--- src/rtl/mult32_seq_ctrl_pkg.sv ---
// rtl/mult32_seq_ctrl_pkg.sv - shared widths, state encoding and helpers for the sequential multiplier
package mult32_seq_ctrl_pkg;

  localparam int WIDTH = 32;
  localparam int CNT_W = 5;
  localparam int ITER  = 32;

  typedef enum logic [2:0] {
    S_IDLE = 3'd0,
    S_PREP = 3'd1,
    S_RUN  = 3'd2,
    S_FIX  = 3'd3,
    S_DONE = 3'd4
  } state_e;

  // Magnitude of a two's-complement word; the most negative value maps to itself, read as unsigned.
  function automatic logic [WIDTH-1:0] abs_val(input logic [WIDTH-1:0] v);
    return v[WIDTH-1] ? (~v + {{(WIDTH-1){1'b0}}, 1'b1}) : v;
  endfunction

endpackage

--- src/rtl/mult32_seq_ctrl_dp.sv ---
// rtl/mult32_seq_ctrl_dp.sv - operand, multiplier and accumulator registers with one shift-add stage
module mult32_seq_ctrl_dp
  import mult32_seq_ctrl_pkg::*;
(
  input  logic               clk,
  input  logic               rst_n,
  input  logic               load_i,
  input  logic               prep_i,
  input  logic               run_i,
  input  logic [WIDTH-1:0]   a_i,
  input  logic [WIDTH-1:0]   b_i,
  input  logic               signed_i,
  output logic [2*WIDTH-1:0] prod_o
);

  logic [WIDTH-1:0]   mcand_q, mplier_q, acc_q;
  logic               sgn_q, neg_q;
  logic [WIDTH-1:0]   pp;
  logic [WIDTH:0]     sum;
  logic [2*WIDTH-1:0] raw;

  always_comb begin
    pp     = mcand_q & {WIDTH{mplier_q[0]}};
    sum    = {1'b0, acc_q} + {1'b0, pp};
    raw    = {acc_q, mplier_q};
    prod_o = neg_q ? (~raw + {{(2*WIDTH-1){1'b0}}, 1'b1}) : raw;
  end

  always_ff @(posedge clk or negedge rst_n) begin
    if (!rst_n) begin
      mcand_q  <= '0;
      mplier_q <= '0;
      acc_q    <= '0;
      sgn_q    <= 1'b0;
      neg_q    <= 1'b0;
    end else if (load_i) begin
      mcand_q  <= a_i;
      mplier_q <= b_i;
      sgn_q    <= signed_i;
      acc_q    <= '0;
      neg_q    <= 1'b0;
    end else if (prep_i) begin
      acc_q <= '0;
      if (sgn_q) begin
        mcand_q  <= abs_val(mcand_q);
        mplier_q <= abs_val(mplier_q);
        neg_q    <= mcand_q[WIDTH-1] ^ mplier_q[WIDTH-1];
      end
    end else if (run_i) begin
      // Carry-out and sum shift right together; the bit leaving the sum enters the multiplier top.
      acc_q    <= sum[WIDTH:1];
      mplier_q <= {sum[0], mplier_q[WIDTH-1:1]};
    end
  end

endmodule

--- src/rtl/mult32_seq_ctrl.sv ---
// rtl/mult32_seq_ctrl.sv - sequential 32x32 signed/unsigned multiplier with start/busy/done handshake
module mult32_seq_ctrl
  import mult32_seq_ctrl_pkg::*;
(
  input  logic             clk,
  input  logic             rst_n,
  input  logic             start_i,
  input  logic             signed_i,
  input  logic [WIDTH-1:0] a_i,
  input  logic [WIDTH-1:0] b_i,
  output logic             busy_o,
  output logic             done_o,
  output logic [WIDTH-1:0] hi_o,
  output logic [WIDTH-1:0] lo_o
);

  state_e             state_q, state_d;
  logic [CNT_W-1:0]   cnt_q, cnt_d;
  logic [WIDTH-1:0]   hi_q, hi_d, lo_q, lo_d;
  logic               load, prep, run;
  logic [2*WIDTH-1:0] prod;

  mult32_seq_ctrl_dp u_dp (
    .clk      (clk),
    .rst_n    (rst_n),
    .load_i   (load),
    .prep_i   (prep),
    .run_i    (run),
    .a_i      (a_i),
    .b_i      (b_i),
    .signed_i (signed_i),
    .prod_o   (prod)
  );

  always_comb begin
    state_d = state_q;
    cnt_d   = cnt_q;
    hi_d    = hi_q;
    lo_d    = lo_q;
    load    = 1'b0;
    prep    = 1'b0;
    run     = 1'b0;
    unique case (state_q)
      S_IDLE, S_DONE: begin
        if (start_i) begin
          load    = 1'b1;
          state_d = S_PREP;
        end else begin
          state_d = S_IDLE;
        end
      end
      S_PREP: begin
        prep    = 1'b1;
        cnt_d   = '0;
        state_d = S_RUN;
      end
      S_RUN: begin
        run   = 1'b1;
        cnt_d = cnt_q + 1'b1;
        if (cnt_q == CNT_W'(ITER - 1)) state_d = S_FIX;
      end
      S_FIX: begin
        {hi_d, lo_d} = prod;
        state_d      = S_DONE;
      end
      default: state_d = S_IDLE;
    endcase
  end

  always_ff @(posedge clk or negedge rst_n) begin
    if (!rst_n) begin
      state_q <= S_IDLE;
      cnt_q   <= '0;
      hi_q    <= '0;
      lo_q    <= '0;
    end else begin
      state_q <= state_d;
      cnt_q   <= cnt_d;
      hi_q    <= hi_d;
      lo_q    <= lo_d;
    end
  end

  assign busy_o = (state_q == S_PREP) || (state_q == S_RUN) || (state_q == S_FIX);
  assign done_o = (state_q == S_DONE);
  assign hi_o   = hi_q;
  assign lo_o   = lo_q;

endmodule

--- config.mk ---
export PLATFORM = ihp-sg13g2
export DESIGN_NAME = mult32_seq_ctrl
export DESIGN_NICKNAME = d
export VERILOG_FILES = /design/src/rtl/mult32_seq_ctrl_pkg.sv /design/src/rtl/mult32_seq_ctrl_dp.sv /design/src/rtl/mult32_seq_ctrl.sv
export SDC_FILE = /design/constraint.sdc
export NUM_CORES = 1
export LEC_CHECK = 0
export BUFFER_PORTS_ARGS = -buffer_cell sg13g2_buf_2
export CAP_MARGIN = 25
export CORE_AREA = 18 18 240 243
export CTS_BUF_LIST = sg13g2_buf_2 sg13g2_buf_4 sg13g2_buf_8
export DETAILED_ROUTE_END_ITERATION = 10
export DIE_AREA = 0 0 258 261
export PLACE_DENSITY_LB_ADDON = 0.25
export SETUP_SLACK_MARGIN = 0.02
export SYNTH_ARGS = -nofsm -noshare
export SYNTH_HDL_FRONTEND = slang
export SYNTH_SLANG_ARGS = --single-unit
--- constraint.sdc ---
create_clock -name clk -period 3 [get_ports clk]
set_clock_uncertainty 0.05 [all_clocks]
set_input_delay 0.6 -clock clk [delete_from_list [all_inputs] [get_ports clk]]
set_output_delay 0.6 -clock clk [all_outputs]
set_load 0.01 [all_outputs]
After elaboration in Yosys (flattened, before gate mapping)
Index checks and enable logic that the tools add are counted.
Widths: inputs -> output; s select.
{ "totals": {"regBits": 170, "in_bits": 68} }
{ "op_classes": {"n_addsub": 5, "eq_ne": 8, "muxes": 24, "bitwise_logic": 5, "reduce_logical": 13} }
{ "ops": {"columns": ["operator", "count"], "rows": [
  ["$mux 32", 12],
  ["$add 32x1->32 const B", 2],
  ["$add 64x1->64 const B", 1],
  ["$mux 64", 1],
  ["$not 32->32", 2],
  ["$not 64->64", 1],
  ["$add 32x32->33", 1],
  ["$and 32x32->32", 1],
  ["$pmux 3 s4", 1],
  ["$pmux 5 s2", 1],
  ["$mux 1", 8],
  ["$reduce_bool 2->1", 4],
  ["$eq 3x2->1 const B", 2],
  ["$ne 3x2->1 const B", 2],
  ["$reduce_and 3->1", 2],
  ["$add 5x1->5 const B", 1],
  ["$eq 5x5->1 const B", 1],
  ["$reduce_and 2->1", 2],
  ["$eq 3x1->1 const B", 1],
  ["$eq 3x3->1 const B", 1],
  ["$logic_not 3->1", 1],
  ["$mux 3", 1],
  ["$reduce_bool 3->1", 1],
  ["$logic_or 1x1->1", 2],
  ["other kinds (3)", 3]
]} }

Logic depth before layout (Yosys ltp)
{ "logic_depth": {"word_depth": 6, "depth_mapped": 17, "depth_no_buf": 12} }

Cells and area by module
Synthesis repeated with hierarchy kept, for this count alone.
{ "unflattened": {"cells_unflattened": 1458, "area_unflattened_um2": 21142.5} }
{ "modules_own_cells": {"columns": ["mod", "n_inst", "cells_per_inst", "area_per_inst_um2"], "rows": [
  ["mult32_seq_ctrl_dp", 1, 1275, 15907.9],
  ["mult32_seq_ctrl", 1, 183, 5234.5]
]} }

Worst setup path after synthesis
Ideal clock, no wire load.
{ "synth_path": {"path_kind": "register to register", "startpoint": "register u_dp.mplier_q[0]", "endpoint": "register hi_q[31] (netlist: hi_o[31])", "t_arrival_ns": 2.273, "required_time_ns": 2.822, "setup_slack_ns": 0.548, "stages_incl_launch_ff": 18, "n_path_buf": 5, "synth_period_minus_slack_ns": 2.452, "cell_sequence": "dfrbpq_1 > buf_4 > nor3_2 > nand3b_1 > buf_2 > or4_1 > buf_4 > or4_1 > or4_1 > or3_1 > buf_4 > or4_1 > buf_2 > or4_1 > nor3_2 > a21oi_1 > xnor2_1 > o21ai_1"} }
{ "synth_between": {"elab_chain_len": 3} }
{ "synth_rtl": {"columns": ["element", "line_no", "source"], "rows": [
  ["start: declaration", "mult32_seq_ctrl_dp.sv:16", "logic [WIDTH-1:0] mcand_q, mplier_q, acc_q;"],
  ["start signal: assignment", "mult32_seq_ctrl_dp.sv:38", "mplier_q <= b_i;"],
  ["start signal: assignment", "mult32_seq_ctrl_dp.sv:46", "mplier_q <= abs_val(mplier_q);"],
  ["start signal: assignment", "mult32_seq_ctrl_dp.sv:52", "mplier_q <= {sum[0], mplier_q[WIDTH-1:1]};"],
  ["$not 64->64", "mult32_seq_ctrl_dp.sv:26", "prod_o = neg_q ? (~raw + {{(2*WIDTH-1){1'b0}}, 1'b1}) : raw;"],
  ["$add 64x1->64", "mult32_seq_ctrl_dp.sv:26", null],
  ["$mux 64", "mult32_seq_ctrl_dp.sv:26", null],
  ["end signal: assignment", "mult32_seq_ctrl.sv:79", "hi_q <= hi_d;"],
  ["end: declaration", "mult32_seq_ctrl.sv:19", "logic [WIDTH-1:0] hi_q, hi_d, lo_q, lo_d;"]
]} }
Every way passes these cells.
A chain may end at the register's enable or synchronous reset.

Final worst setup path
{ "layout_path": {"startpoint": "register u_dp.mplier_q[0]", "endpoint": "register u_dp.acc_q[31]"} }
{ "layout_between": {"elab_chain_len": 5} }
{ "layout_rtl": {"columns": ["element", "line_no", "source"], "rows": [
  ["$and 32x32->32", "mult32_seq_ctrl_dp.sv:23", "pp = mcand_q & {WIDTH{mplier_q[0]}};"],
  ["$add 32x32->33", "mult32_seq_ctrl_dp.sv:24", "sum = {1'b0, acc_q} + {1'b0, pp};"],
  ["$mux 32", "mult32_seq_ctrl_dp.sv:49", "end else if (run_i) begin"],
  ["$mux 32", "mult32_seq_ctrl_dp.sv:42", "end else if (prep_i) begin"],
  ["$mux 32", "mult32_seq_ctrl_dp.sv:36", "end else if (load_i) begin"],
  ["end signal: assignment", "mult32_seq_ctrl_dp.sv:51", "acc_q <= sum[WIDTH:1];"],
  ["end: declaration", "mult32_seq_ctrl_dp.sv:16", null]
]} }
Every way passes these cells. The select of a mux whose other input is x is not followed.

==> metrics.txt <==
worst IR drop on VDD=8.63 mV; Metal3 wire len=about 23 mm; CP Launch Point=u_dp.mplier_q[0]; antenna-violating nets left=0; routed via count=11,700; Inst Count DP=1,766; final-report hold violation count=0; f_max=between 0.3 and 0.4 GHz; largest family of logic cells by synthesized area=simple AND/OR/NAND/NOR gates; synthesized area per cell=roughly 13 um^2; DRT iter0 DRCs=just under 700; global-route wire length before repair=between 70 and 80 mm; crit path kind=reg -> reg; reg-to-reg critical path startpoint=u_dp.mplier_q[0]; routability cong.=~0.5; syn_nets=around 1,700; failing checks=fanout limit; die width=between 200 and 300 um; Crit. End Element=register; die height=between 200 and 300 um; Initial Util=between 40% and 50%; Clock Root Buffer=buf_8; largest net degree at the start of global routing=17; DR pass1 iterations=5; clk slew on worst S/H paths=roughly 0.030 ns; Worst Tran Pin Value=between 0.4 and 0.5 ns; Bufs on Longest Clock Path=3; wire length per cell=approximately 27 um; routed wl Metal4=around 1.8 mm; commonest cells in the synthesized netlist=o21ai_1 (258), nand2_1 (241), dfrbpq_1 (170), buf_1 (162), nor2_1 (123); top-count cell post-synth=o21ai_1; max-fanout violation count=1; Clock Power Share=between 15 and 20%; status=finished, violations left; Metal2 WL=approximately 26 mm; final wirelength=around 50 mm; RSZ-0062 raised after global routing=false; number of setup buffers added after CTS=0; final critical-path share of the clock period=90.2%; H-Tree Depth=5; Sw Share=a little over a third; sequential share of the synthesized area=38.0%; min-delay worst type=reg -> reg; DRC viols=0; total number of yosys warnings=1; Vias/cell=approximately 6.4; hold_buf cts=0; synthesized instance count=approximately 1,600; WP data required=~3.1 ns; synth top area cells=dfrbpq_1 (38%), o21ai_1 (11%), nand2_1 (8.0%), xnor2_1 (5.8%), buf_1 (5.4%); Ports=134; mux contribution to synthesized area=less than 1%; # resized after CTS=0; fraction of layout cells with a size suffix above 1=between 10% and 20%; Pint=0.00749 W; Clk Latency, worst-skew pair=0.31 ns; Num CTS Buffers=49; port bufs=133; number of diodes=0; mapped cell area=roughly 0.022 mm^2; Power Density=around 480 mW/mm^2; Reg2Reg Setup Slack=just under 0.3 ns; area growth from synthesis to layout=11.2%; Max Slew Vio Count=0; Top Metal Used=Metal4; Simple-Gate Fraction of Synth Area=about a quarter; Max Cap Viol=0; final setup fails=0; P_leak=approximately 1700 nW; Comb pwr share=39.5%; startpoint class of the critical path=register; nets@finish=~1,900; n_taps=0; P_sw=between 0.004 and 0.005 W; clock sinks=170; gr ovfl total=0; Worst Path Arrival=2.84 ns; TNS Setup=0 ns; Compound-Gate Fraction of Synth Area=20.0%; row count=59; Worst Hold Depth=2; most used flip-flop cell after synthesis=dfrbpq_1; CTS tree=done; r2r worst-path depth=15; area leader, netlist=dfrbpq_1; Sequential Power Share=between 40% and 50%; RR Endpoint=u_dp.acc_q[31]; register bit total from synthesis=170; Layout Cells excl Fill=roughly 1,800; Worst setup endpoint=u_dp.acc_q[31]; initial antenna violation count=0; Tmin final=roughly 2.7 ns; Fillers=roughly 3,000; post-synthesis xor/xnor area fraction=roughly 9.6%; Synth top area share=38.0%; crit-path max FO=8; die area=~0.067 mm^2; GRT Util Overall=around a tenth; Distinct cells, synth=30; vias in the first global route=11,700; Worst slew margin=~83%; Final HPWL DP=between 30 and 40 mm; Core Box Area=approximately 0.049 mm^2
[worst max-delay path, cell delays in order (launching register included)]
cell      delay [ns]
dfrbpq_1        0.27
buf_1           0.20
buf_1           0.16
buf_1           0.16
buf_1           0.19
and4_1          0.18
a221oi_1        0.08
nand2b_1        0.14
nor4_1          0.13
a221oi_1        0.16
nor3_1          0.11
or3_1           0.16
a221oi_1        0.07
nor4_1          0.28
a221oi_1        0.15
o21ai_1         0.10
[worst min path at each step]
stage | start | end
6_report | lo_o[11] | lo_o[11]
3_5_place_dp | lo_o[13] | lo_o[13]
2_1_floorplan | cnt_q[4] | cnt_q[4]
5_1_grt | lo_o[30] | lo_o[30]
3_3_place_gp | lo_o[10] | lo_o[10]
4_1_cts | lo_o[13] | lo_o[13]
[area by class of cell]
cell class | count | area [um^2] | share of cell area (%)
inverter | 57 | 310 | 1.27
clock buffer | 49 | 1160 | 4.75
multi-input combinational | 1224 | 11900 | 49.1
clock inverter | 10 | 54.4 | 0.224
timing repair buffer | 315 | 2550 | 10.5
sequential | 170 | 8330 | 34.2
[state kept, by name (all words and copies together), names as in the netlist]
| signal | flops |
|---|---|
| hi_o | 32 |
| lo_o | 32 |
| u_dp.acc_q | 32 |
| u_dp.mcand_q | 32 |
| u_dp.mplier_q | 32 |
| cnt_q | 5 |
| state_q | 3 |
| u_dp.neg_q | 1 |
| u_dp.sgn_q | 1 |
[stage by stage]
step	hold WS (ns)	cell area (um^2)	power (W)	util (%)	setup slack, ns
global placement	0.221	23100	0.00969	46.8	0.438
CTS	0.233	24300	0.0117	49.2	0.321
global route	0.243	24300	0.0125	49.2	0.0839
finish	0.228	24300	0.0117	49.2	0.293
floorplan	0.222	21900	0.00833	-	0.548
detailed placement	0.226	23100	0.00977	46.8	0.343
[cell families after synthesis]
kind of cell	after synthesis
simple gates	635
compound gates	438
buf+inv	231
flops	170
xor+xnor	145
mux	6
[power groups by stage]
stage	Sequential, W	Clock, W	Combinational (W)
final	0.00515	0.00194	0.00462
after detailed placement	0.00517	0	0.00459
after floorplan	0.00473	0	0.00360
after CTS	0.00515	0.00195	0.00462
after global placement	0.00514	0	0.00455
after global routing	0.00526	0.00206	0.00516
[cells in the final DEF (no fill, tap or decap)]
| cell type | count |
|---|---|
| and3_1 | 7 |
| nor3_1 | 55 |
| buf_8 | 49 |
| a21o_1 | 22 |
| nand2_1 | 241 |
| a21oi_1 | 77 |
| or4_1 | 9 |
| nand3_1 | 33 |
| a221oi_1 | 47 |
| mux2_1 | 6 |
| or2_1 | 29 |
| nor4_1 | 10 |
| nand4_1 | 10 |
| buf_2 | 140 |
| and2_1 | 36 |
| nor2_1 | 123 |
| buf_4 | 1 |
| nor4_2 | 3 |
| or3_1 | 10 |
| nor2b_1 | 20 |
| xnor2_1 | 88 |
| inv_1 | 67 |
| buf_1 | 174 |
| xor2_1 | 57 |
| nor3_2 | 3 |
| dfrbpq_1 | 170 |
| nand3b_1 | 10 |
| o21ai_1 | 258 |
| nand2b_1 | 34 |
| a22oi_1 | 34 |
| and4_1 | 2 |
[routing by layer]
metal | up-vias | track usage [%]
Metal5 | - | 0
Metal4 | 0 | 0.290
Metal3 | 302 | 15.9
Metal2 | 5422 | 23.2
Metal1 | 6022 | -
Power figures use the tool's default switching activity.
